`src/rtl/mdu_pkg.sv`:
```
// Shared definitions for the multiply/divide unit: op encodings, op-class decode,
// controller FSM states and default latencies.
package mdu_pkg;

    localparam logic [3:0] MDU_MULT  = 4'd0;
    localparam logic [3:0] MDU_MULTU = 4'd1;
    localparam logic [3:0] MDU_DIV   = 4'd2;
    localparam logic [3:0] MDU_DIVU  = 4'd3;
    localparam logic [3:0] MDU_MFHI  = 4'd4;
    localparam logic [3:0] MDU_MFLO  = 4'd5;
    localparam logic [3:0] MDU_MTHI  = 4'd6;
    localparam logic [3:0] MDU_MTLO  = 4'd7;
    localparam logic [3:0] MDU_NOP   = 4'hF;

    localparam int DEF_MULT_LAT = 5;
    localparam int DEF_DIV_LAT  = 10;
    localparam int DEF_CNT_W    = 4;

    typedef enum logic [2:0] {
        CLS_NONE,
        CLS_MUL,
        CLS_DIV,
        CLS_MT,
        CLS_MF
    } mdu_class_e;

    typedef enum logic {
        ST_IDLE,
        ST_BUSY
    } mdu_state_e;

    // Codes 8..14 are unassigned and behave exactly like a bubble.
    function automatic logic [3:0] mdu_norm_op(input logic [3:0] op);
        return (op[3] && (op != MDU_NOP)) ? MDU_NOP : op;
    endfunction

    function automatic mdu_class_e mdu_class(input logic [3:0] op);
        mdu_class_e cls;
        case (op)
            MDU_MULT, MDU_MULTU: cls = CLS_MUL;
            MDU_DIV,  MDU_DIVU:  cls = CLS_DIV;
            MDU_MTHI, MDU_MTLO:  cls = CLS_MT;
            MDU_MFHI, MDU_MFLO:  cls = CLS_MF;
            default:             cls = CLS_NONE;
        endcase
        return cls;
    endfunction

endpackage

```
`src/rtl/mdu_issue_ctrl_if.sv`:
```
// Pipeline-side bundle of the MDU issue controller: E/D-stage requests in,
// MDU strobes and hazard/status indications out.
interface mdu_issue_ctrl_if #(
    parameter int CNT_W = 4
);
    logic             e_valid;
    logic [3:0]       e_mdu_op;
    logic             flush;
    logic             d_mdu_use;
    logic             mdu_start;
    logic [3:0]       mdu_op;
    logic             hi_we;
    logic             lo_we;
    logic             busy;
    logic [CNT_W-1:0] remain;
    logic             done;
    logic             stall_d;
    logic             err;

    modport master (
        output e_valid, e_mdu_op, flush, d_mdu_use,
        input  mdu_start, mdu_op, hi_we, lo_we, busy, remain, done, stall_d, err
    );

    modport slave (
        input  e_valid, e_mdu_op, flush, d_mdu_use,
        output mdu_start, mdu_op, hi_we, lo_we, busy, remain, done, stall_d, err
    );
endinterface

```
`src/rtl/mdu_lat_counter.sv`:
```
// Loadable down-counter tracking the remaining MDU busy cycles; stops at zero
// and flags the final cycle.
module mdu_lat_counter #(
    parameter int CNT_W = 4
) (
    input  logic             clk,
    input  logic             reset,
    input  logic             load_i,
    input  logic [CNT_W-1:0] load_val_i,
    output logic [CNT_W-1:0] count_o,
    output logic             last_o
);

    logic [CNT_W-1:0] count_q;
    logic [CNT_W-1:0] count_d;

    always_comb begin
        count_d = count_q;
        if (load_i) begin
            count_d = load_val_i;
        end else if (count_q != '0) begin
            count_d = count_q - CNT_W'(1);
        end
    end

    always_ff @(posedge clk) begin
        if (reset) begin
            count_q <= '0;
        end else begin
            count_q <= count_d;
        end
    end

    assign count_o = count_q;
    assign last_o  = (count_q == CNT_W'(1));

endmodule

```
`src/rtl/mdu_issue_ctrl.sv`:
```
// E-stage issue and HI/LO hazard controller for the multiply/divide unit:
// gates MDU starts, tracks the in-flight latency and stalls D on MDU users.
module mdu_issue_ctrl
    import mdu_pkg::*;
#(
    parameter int MULT_LAT = DEF_MULT_LAT,
    parameter int DIV_LAT  = DEF_DIV_LAT,
    parameter int CNT_W    = DEF_CNT_W
) (
    input  logic              clk,
    input  logic              reset,
    mdu_issue_ctrl_if.slave   bus
);

    mdu_state_e       state_q;
    mdu_state_e       state_d;
    logic             err_q;
    logic             err_d;

    logic [3:0]       op_n;
    mdu_class_e       op_cls;
    logic             busy;
    logic             issue;
    logic             start;
    logic             viol;
    logic [CNT_W-1:0] load_val;
    logic [CNT_W-1:0] remain_cnt;
    logic             cnt_last;

    assign op_n   = mdu_norm_op(bus.e_mdu_op);
    assign op_cls = mdu_class(op_n);
    assign busy   = (state_q == ST_BUSY);

    // Reset gates issue so nothing leaks to the MDU while state is being cleared.
    assign issue = bus.e_valid && !bus.flush && !busy && !reset;
    assign start = issue && ((op_cls == CLS_MUL) || (op_cls == CLS_DIV));
    assign viol  = bus.e_valid && !bus.flush && busy && (op_n != MDU_NOP) && !reset;

    assign load_val = (op_cls == CLS_DIV) ? CNT_W'(DIV_LAT) : CNT_W'(MULT_LAT);

    mdu_lat_counter #(
        .CNT_W (CNT_W)
    ) u_lat_counter (
        .clk        (clk),
        .reset      (reset),
        .load_i     (start),
        .load_val_i (load_val),
        .count_o    (remain_cnt),
        .last_o     (cnt_last)
    );

    always_comb begin
        state_d = state_q;
        err_d   = err_q | viol;
        case (state_q)
            ST_IDLE: if (start)    state_d = ST_BUSY;
            ST_BUSY: if (cnt_last) state_d = ST_IDLE;
            default:               state_d = ST_IDLE;
        endcase
    end

    always_ff @(posedge clk) begin
        if (reset) begin
            state_q <= ST_IDLE;
            err_q   <= 1'b0;
        end else begin
            state_q <= state_d;
            err_q   <= err_d;
        end
    end

    assign bus.mdu_start = start;
    assign bus.mdu_op    = issue ? op_n : MDU_NOP;
    assign bus.hi_we     = issue && (op_n == MDU_MTHI);
    assign bus.lo_we     = issue && (op_n == MDU_MTLO);
    assign bus.busy      = busy;
    assign bus.remain    = remain_cnt;
    assign bus.done      = busy && cnt_last;
    // The issue cycle itself stalls D, so an mfhi right behind a mult waits.
    assign bus.stall_d   = bus.d_mdu_use && (busy || start);
    assign bus.err       = err_q;

endmodule

```
`src/flat_wrapper.sv`:
```
// flat-port wrapper written by rule: the top's interface ports become plain ports
module mdu_issue_ctrl_flat import mdu_pkg::*;
#(
    parameter int MULT_LAT = DEF_MULT_LAT,
    parameter int DIV_LAT  = DEF_DIV_LAT,
    parameter int CNT_W    = DEF_CNT_W
)
  (clk, reset, bus_e_valid, bus_e_mdu_op, bus_flush, bus_d_mdu_use, bus_mdu_start, bus_mdu_op, bus_hi_we, bus_lo_we, bus_busy, bus_remain, bus_done, bus_stall_d, bus_err);
  mdu_issue_ctrl_if #(.CNT_W(CNT_W)) bus_i ();
  input  logic clk;
  input  logic reset;
  input wire logic [$bits(bus_i.e_valid)-1:0] bus_e_valid;
  input wire logic [$bits(bus_i.e_mdu_op)-1:0] bus_e_mdu_op;
  input wire logic [$bits(bus_i.flush)-1:0] bus_flush;
  input wire logic [$bits(bus_i.d_mdu_use)-1:0] bus_d_mdu_use;
  output wire logic [$bits(bus_i.mdu_start)-1:0] bus_mdu_start;
  output wire logic [$bits(bus_i.mdu_op)-1:0] bus_mdu_op;
  output wire logic [$bits(bus_i.hi_we)-1:0] bus_hi_we;
  output wire logic [$bits(bus_i.lo_we)-1:0] bus_lo_we;
  output wire logic [$bits(bus_i.busy)-1:0] bus_busy;
  output wire logic [$bits(bus_i.remain)-1:0] bus_remain;
  output wire logic [$bits(bus_i.done)-1:0] bus_done;
  output wire logic [$bits(bus_i.stall_d)-1:0] bus_stall_d;
  output wire logic [$bits(bus_i.err)-1:0] bus_err;
  assign bus_i.e_valid = bus_e_valid;
  assign bus_i.e_mdu_op = bus_e_mdu_op;
  assign bus_i.flush = bus_flush;
  assign bus_i.d_mdu_use = bus_d_mdu_use;
  assign bus_mdu_start = bus_i.mdu_start;
  assign bus_mdu_op = bus_i.mdu_op;
  assign bus_hi_we = bus_i.hi_we;
  assign bus_lo_we = bus_i.lo_we;
  assign bus_busy = bus_i.busy;
  assign bus_remain = bus_i.remain;
  assign bus_done = bus_i.done;
  assign bus_stall_d = bus_i.stall_d;
  assign bus_err = bus_i.err;
  mdu_issue_ctrl #(.MULT_LAT(MULT_LAT), .DIV_LAT(DIV_LAT), .CNT_W(CNT_W)) u_core (.clk(clk), .reset(reset), .bus(bus_i));
endmodule
```
`config.mk`:
```
export PLATFORM = asap7
export DESIGN_NAME = mdu_issue_ctrl_flat
export DESIGN_NICKNAME = d
export VERILOG_FILES = /design/src/rtl/mdu_pkg.sv /design/src/rtl/mdu_issue_ctrl_if.sv /design/src/rtl/mdu_lat_counter.sv /design/src/rtl/mdu_issue_ctrl.sv /design/src/flat_wrapper.sv
export SDC_FILE = /design/constraint.sdc
export NUM_CORES = 1
export LEC_CHECK = 0
export BUFFER_PORTS_ARGS = -buffer_cell BUFx2_ASAP7_75t_R
export CORE_AREA = 1 1 5.1 5.3
export CORNER = BC
export DETAILED_ROUTE_END_ITERATION = 16
export DIE_AREA = 0 0 6.1 6.3
export PLACE_DENSITY = 0.69
export SLEW_MARGIN = 25
export SYNTH_ARGS = -nofsm -noshare
export SYNTH_HDL_FRONTEND = slang
export SYNTH_SLANG_ARGS = --single-unit
```
`constraint.sdc`:
```
# times in ps, capacitances in fF
create_clock -name clk -period 260 [get_ports clk]
set_input_delay 52 -clock clk [delete_from_list [all_inputs] [get_ports clk]]
set_output_delay 52 -clock clk [all_outputs]
set_load 1 [all_outputs]
```
# Word level (Yosys, flattened, before mapping)
# Memory sizes are Yosys's and may differ from the RTL's.
# Index checks and enable logic that the tools add are counted.
[op_classes]
n_addsub = 1
eq_ne = 7
n_reduce_logical = 19
mux = 9
bitwise = 2
[op_table]
columns = ["cell", "count"]
rows = [
  ["$mux 4", 5],
  ["$logic_and 1x1->1", 12],
  ["$eq 4x3->1 const B", 2],
  ["$ne 4x4->1 const B", 2],
  ["$eq 4x1->1 const B", 1],
  ["$reduce_bool 4->1", 1],
  ["$sub 4x1->4 const B", 1],
  ["$eq 3x1->1 const B", 1],
  ["$eq 3x2->1 const B", 1],
  ["$logic_not 1->1", 3],
  ["$mux 3", 1],
  ["$logic_or 1x1->1", 2],
  ["$mux 1", 2],
  ["$pmux 1 s2", 1],
  ["$reduce_bool 2->1", 1],
  ["$not 1->1", 1],
  ["$or 1x1->1", 1],
]
[word_totals]
inputBits = 9
rom_bits = 24
mem_count = 1
elab_cells = 42
out_inout_bits = 15
regBits = 6
[mem_list]
columns = ["name", "depth", "word_bits", "rd", "rd_ports_with_merged_regs", "wr", "line", "text"]
rows = [
  ["(no name shown)", 8, 3, 1, 0, 0, "mdu_pkg.sv:39", "case (op)"],
]

# Logic depth before layout (Yosys ltp)
# Gate-level depths: netlist of the first run.
# An unclocked memory read counts as a cell.
[depth]
depth_word = 10
ltp_mapped = 6

# Cells and area by module
# From an unflattened synthesis of the first run, not the netlist that was laid out.
[hier_totals]
hier_cells = 56
area_unflattened_um2 = 6.342
[by_module_without_submodules]
columns = ["module", "area_each_um2", "seq_area_each_um2", "cells_per_inst", "n_inst"]
rows = [
  ["mdu_lat_counter", 3.426, 1.166, 28, 1],
  ["mdu_issue_ctrl", 2.916, 0.583, 28, 1],
]

# Worst setup path before layout of the first run
# OpenSTA, ideal clock, no wires.
[synth_timing]
path_kind = "in2out"
startpoint = "in bus_e_valid"
endpoint = "out bus_hi_we"
cell_stages = 5
setup_slack_ps = 62.7
required_time_ps = 208.0
path_buffers = 1
arrival_time_ps = 145.3
cell_sequence = "INVx1 > OR5x1 > BUFx6f > INVx1 > AND5x1"
[synth_via]
elab_chain_len = 4
[synth_rtl]
columns = ["item", "line", "text"]
rows = [
  ["from (decl)", "flat_wrapper.sv:12", "input wire logic [$bits(bus_i.e_valid)-1:0] bus_e_valid;"],
  ["$logic_and 1x1->1 (3 in a row)", "mdu_issue_ctrl.sv:35", "assign issue = bus.e_valid && !bus.flush && !busy && !reset;"],
  ["$logic_and 1x1->1", "mdu_issue_ctrl.sv:74", "assign bus.hi_we = issue && (op_n == MDU_MTHI);"],
  ["to (decl)", "flat_wrapper.sv:18", "output wire logic [$bits(bus_i.hi_we)-1:0] bus_hi_we;"],
]
# Every way passes these cells.

# Final worst setup path of the first run
[layout_timing]
startpoint = "reg u_core.state_q (netlist: u_core.bus.busy)"
endpoint = "out bus_hi_we"
[layout_via]
elab_chain_len = 4
[layout_rtl]
columns = ["item", "line", "text"]
rows = [
  ["from (decl)", "mdu_issue_ctrl.sv:15", "mdu_state_e state_q;"],
  ["from (signal assigned)", "mdu_issue_ctrl.sv:67", "state_q <= state_d;"],
  ["$logic_not 1->1", "mdu_issue_ctrl.sv:35", ""],
  ["$logic_and 1x1->1 (2 in a row)", "mdu_issue_ctrl.sv:35", ""],
  ["$logic_and 1x1->1", "mdu_issue_ctrl.sv:74", ""],
]
# Every way passes these cells.

==> impl_metrics.toml, run 1 <==
[critical_path]
r2r-start = "u_core.bus.busy"
critPathMaxStageDelay_ps = 48
crit_type = "flip-flop to output pin"
cp_top_family = "simple AND/OR/NAND/NOR gates"
cp-start-kind = "flip-flop"
worst-path-max-fanout = 7
path_buf_inv = 3
worstPathRequired_ps = 208
arrival_ps = 192
setup.worst_path.end_class = "output pin"
worstPathCellList = "INVx4, OR5x1, INVx1, AND5x1, BUFx2"
crit_slowest_cell = "DFFHQNx1"
crit_start = "u_core.bus.busy"

[place]
numPortBuffers = 23
gp_congestion = 0.498
dp_slack_ps = 26.9
hpwl_um = 106

[sta]
rsz0062_at_grt = "no"
setup_tns_ps = 0
setup_slack_ps = 16.4
fmax_ghz = 4.11
maxSlewHeadroom_pct = 86.2
drv_slew = 0
fin_crit_ps = 244
tightest_slew_ps = 44.0
min_period_over_period_pct = 93.7
setup_viol = 0
hold_viol = 0
worst_clock_skew_ps = 0.965

[global_routing]
overflow = 0
gr-usage-all-layers_pct = 4.17
grt_pass1_wl_um = 202
grt_max_degree = 8
grt_pass1_vias = 511

[clock_tree]
clock-sinks = 6
ctsResizeCount = 0
htreeDepth = 1
ctsHoldBuffers = 0
cts_made_buffers = 3
cts_setup_buffers = 0
cts_tree = "built"
cts_root_buf = "BUFx2"
cts_buffer_depth = 2
clkTransAtPathRegs_ps = 9
worstSkewPairLatency_ps = 26

[yosys]
yosysWarnings = 1
synth_area_leader_cell = "DFFHQNx1"
ys_types = 20
synth.most_common_cell = "INVx1"
syn_nets = 58
synth_area_leaders = "DFFHQNx1 (32%), INVx1 (8.8%), OR3x1 (8.0%)"
synth_flop_cell = "DFFHQNx1"
synthTopCellsByCount = "INVx1 (11), DFFHQNx1 (6), OR3x1 (5)"
async_reset_ff_share_pct = 0
synth.cell_area_um2 = 5.50
syn_area_per_cell_um2 = 0.112
ys_seq_elements = 6
yosys.area.top_type_share_pct = 31.8
synth_seq_area_share_pct = 31.8
netlist_instances = 49

[power]
total_leakage_power_nw = 5.21
ir_drop_v = 0.00226
power.total_w = 0.0000806
power_density_nw_per_um2 = 9920

[route]
remaining_drc_errors = 0
routed_wl_um = 123
wl_m3_um = 54
vias = 520
highest_layer = "M5"
wl_m4_um = 20
drt_iter0_markers = 28
ant_nets = 0
dr.pass1.iters = 2
wl_per_cell_um = 1.18
m2Wirelength_um = 43
viasPerCell = 5.00

[run_status]
status = "finished clean"

[die]
die_h_um = 6.30
initial_utilization_pct = 33.5
die-area_um2 = 38.4
dieWidth_um = 6.10
rows = 15
core_um2 = 16.4
ios = 24

[hold_path]
min_path_type = "primary input to flip-flop"
hp-start = "reset"

[finish]
antenna_cells = 0
nets = 85
area_growth_pct = 47.7
drive_gt1_share_pct = 50.0

[flow_run]
maxCapViolations = 0
cell type report:
cell class | count | area, um2
Multi-Input combinational cell | 29 | 2.96
Sequential cell | 6 | 1.75
Tap cell | 30 | 0.875
Timing Repair Buffer | 23 | 1.68
Clock buffer | 3 | 0.219
Fill cell | 97 | 8.28
Inverter | 13 | 0.642
metal layers:
metal	global-route usage [%]	vias to the layer above
M1	-	215
M2	8.07	255
M3	7.32	39
M4	2.87	11
M5	2.50	0
M6	0	0
M7	0	-
registers in the layout, summed over array words and instances, names as in the netlist:
name,flops
u_core.bus.busy,1
u_core.bus.err,1
u_core.u_lat_counter.count_o,4
where the power goes:
| group | internal, W | total (W) | switching [W] | leakage (nW) |
|---|---|---|---|---|
| registers | 0.0000366 | 0.0000376 | 0.00000102 | 0.987 |
| logic | 0.00000757 | 0.0000154 | 0.00000782 | 4.10 |
| clock network | 0.0000153 | 0.0000276 | 0.0000123 | 0.130 |
cell families (layout without fill, tap and decap cells):
group	count (synthesis)	after routing	share of synthesized area [%]
buffers and inverters	14	39	14.3
flip-flops	6	6	31.8
XOR/XNOR	1	1	2.92
AND/OR/NAND/NOR	18	18	31.6
AO/OA/AOI/OAI	10	10	19.4
worst paths after layout:
path / end / slack (ps) / cells past startpoint
worst max-delay path: bus_hi_we / 16 / 5
worst min-delay path: u_core.bus.busy / 37 / 2
worst max register to register: u_core.u_lat_counter.count_o[1] / 97 / 4
worst min register to register: u_core.bus.err / 47 / 2
stage by stage:
step           cell area [um2]  util [%]  cells  hold WS [ps]
4_1_cts                   8.12      49.5    104          36.8
5_1_grt                   8.12      49.5    104          37.3
2_1_floorplan             5.50         -     49          44.6
3_3_place_gp              7.90      48.2    101          47.6
3_5_place_dp              7.90      48.2    101          47.8
6_report                  8.12      49.5    104          37.0
cells in the final DEF, fill, tap and decap left out, drive strengths merged:
| cell | Yosys | final |
|---|---|---|
| NOR2 | 3 | 3 |
| BUF | 1 | 26 |
| AND4 | 1 | 1 |
| OR5 | 1 | 1 |
| OA21 | 3 | 3 |
| OR3 | 5 | 5 |
| OR2 | 2 | 2 |
| OAI21 | 2 | 2 |
| AND5 | 1 | 1 |
| AND3 | 3 | 3 |
| AOI21 | 1 | 1 |
| DFFHQN | 6 | 6 |
| OA211 | 2 | 2 |
| AO21 | 2 | 2 |
| OR4 | 2 | 2 |
| INV | 13 | 13 |
| XOR2 | 1 | 1 |
No activity file was read; power rests on OpenSTA's default activity.
==> run 2: changes to the inputs <==
--- a/config.mk
+++ b/config.mk
@@ -5,12 +5,13 @@
 export SDC_FILE = /design/constraint.sdc
 export NUM_CORES = 1
 export LEC_CHECK = 0
+export ABC_AREA = 1
 export BUFFER_PORTS_ARGS = -buffer_cell BUFx2_ASAP7_75t_R
 export CORE_AREA = 1 1 5.1 5.3
 export CORNER = BC
 export DETAILED_ROUTE_END_ITERATION = 16
 export DIE_AREA = 0 0 6.1 6.3
-export PLACE_DENSITY = 0.69
+export PLACE_DENSITY = 0.76
 export SLEW_MARGIN = 25
 export SYNTH_ARGS = -nofsm -noshare
 export SYNTH_HDL_FRONTEND = slang
==> run 2 against run 1 <==
  * Die area unchanged
  * Area after synthesis rose by 20%
  * Worst hold slack got worse by 2.4 ps
  * Via count is 1.9% higher
  * Wire length is 1.6% lower
  * Flip-flop and latch count unchanged
  * Synthesized cell count is 18% higher
  * Global-route usage up 0.27 points
  * Clock power up 3%
  * First-iteration DRC count decreased by 86%
  * Non-clock buffer count unchanged
  * Critical path type unchanged
  * Largest power group unchanged
  * Highest routed layer unchanged
==> impl_metrics.toml, run 2 <==
[place]
numPortBuffers = 23
gp_congestion = 0.458
placed_area_um2 = 9.13
hpwl_um = 109

[route]
wl_per_cell_um = 1.06
ant_nets = 0
routed_wl_um = 121
remaining_drc_errors = 0
dr.pass1.iters = 2
viasPerCell = 4.65
vias = 530
drt_iter0_markers = 4

[power]
power.total_w = 0.0000876
power_density_nw_per_um2 = 9370
total_leakage_power_nw = 5.69
ir_drop_v = 0.00296

[clock_tree]
cts_setup_buffers = 0
cts_made_buffers = 3
worstSkewPairLatency_ps = 26
cts_root_buf = "BUFx2"
cts_tree = "built"
ctsResizeCount = 0
cts_buffer_depth = 2
clkTransAtPathRegs_ps = 10
htreeDepth = 1
ctsHoldBuffers = 0
clock-sinks = 6

[finish]
antenna_cells = 0
nets = 95
drive_gt1_share_pct = 47.6
layout_commonest_cell = "BUFx2"
area_growth_pct = 42.1
largest_reg_flops = 4
stdcell_area_um2 = 9.35
final_cell_mix = "BUFx2 (26), INVx1 (11), NOR2x1 (11), DFFHQNx1 (6)"

[die]
initial_utilization_pct = 40.1
dieWidth_um = 6.10
die_h_um = 6.30
rows = 15
ios = 24
core_um2 = 16.4
die-area_um2 = 38.4

[critical_path]
crit_type = "flip-flop to output pin"
path_buf_inv = 3
setup.worst_path.end_class = "output pin"
worst-path-max-fanout = 5
cp-start-kind = "flip-flop"
worstPathRequired_ps = 208
critPathMaxStageDelay_ps = 45
cp_top_family = "simple AND/OR/NAND/NOR gates"
arrival_ps = 166
worstPathCellList = "INVx4, NOR2x2, INVx3, NOR2x1, AND4x2, BUFx2"
crit_slowest_cell = "DFFHQNx1"

[global_routing]
grt_pass1_wl_um = 212
grt_pass1_vias = 539
overflow = 0
grt_max_degree = 7
gr-usage-all-layers_pct = 4.44

[flow_run]
maxCapViolations = 0

[sta]
min_period_over_period_pct = 83.8
setup_viol = 0
tightest_slew_ps = 32.7
fin_crit_ps = 218
drv_slew = 0
maxSlewHeadroom_pct = 89.8
fmax_ghz = 4.59
hold_viol = 0
worst_clock_skew_ps = 0.859
setup_tns_ps = 0
rsz0062_at_grt = "no"

[hold_path]
min_path_type = "primary input to flip-flop"

[yosys]
synth.cell_area_um2 = 6.58
synthTopCellsByCount = "INVx1 (11), NOR2x1 (11), DFFHQNx1 (6)"
synth_seq_area_share_pct = 26.6
synth_flop_cell = "DFFHQNx1"
async_reset_ff_share_pct = 0
netlist_instances = 58
synth_area_leaders = "DFFHQNx1 (27%), NOR2x1 (15%), INVx1 (7.3%)"
ys_types = 20
syn_area_per_cell_um2 = 0.113
syn_nets = 67
synth_area_leader_cell = "DFFHQNx1"
ys_seq_elements = 6
yosys.area.top_type_share_pct = 26.6
yosysWarnings = 1

[run_status]
status = "finished clean"
[run 2: final cells by class]
class / count / area (um2)
clock buffers: 3 / 0.219
fillers: 92 / 7.06
inverters: 15 / 0.758
multi-input cells: 37 / 4.07
flip-flops and latches: 6 / 1.75
well taps: 30 / 0.875
repair buffers: 23 / 1.68
[run 2: report_power, final]
group	internal (W)	switching, W
clock	0.0000153	0.0000132
combinational	0.00000852	0.0000129
sequential	0.0000365	0.00000117
[run 2: cell families (layout without fill, tap and decap cells)]
kind of cell	count (synthesis)	count (layout)	share of synthesized area, %
flops	6	6	26.6
buf+inv	15	41	11.5
compound gates	9	9	15.1
simple gates	28	28	46.8
[run 2: final timing paths]
check,from,slack (ps),end,depth (start not counted)
max,u_core.bus.busy,42,bus_hi_we,6
min,reset,35,u_core.bus.busy,2
max reg2reg,u_core.u_lat_counter.count_o[1],133,u_core.u_lat_counter.count_o[3],5
min reg2reg,u_core.bus.err,46,u_core.bus.err,2
[run 2: per-layer routing]
metal | wire length, um | track usage, %
M5 | 11 | 3.05
M7 | 0 | 0
M3 | 55 | 8.14
M6 | 0 | 0
M2 | 43 | 8.00
M4 | 11 | 2.87
[run 2: stage by stage]
stage                     instances  hold slack [ps]  utilization, %  setup slack, ps
final                           114             34.6            57.0             42.0
after global routing            114             34.3            57.0             36.2
after CTS                       114             34.7            57.0             41.6
after detailed placement        111             45.6            55.6             50.3
after global placement          111             45.8            55.6             51.9
after floorplan                  58             46.7               -             81.1
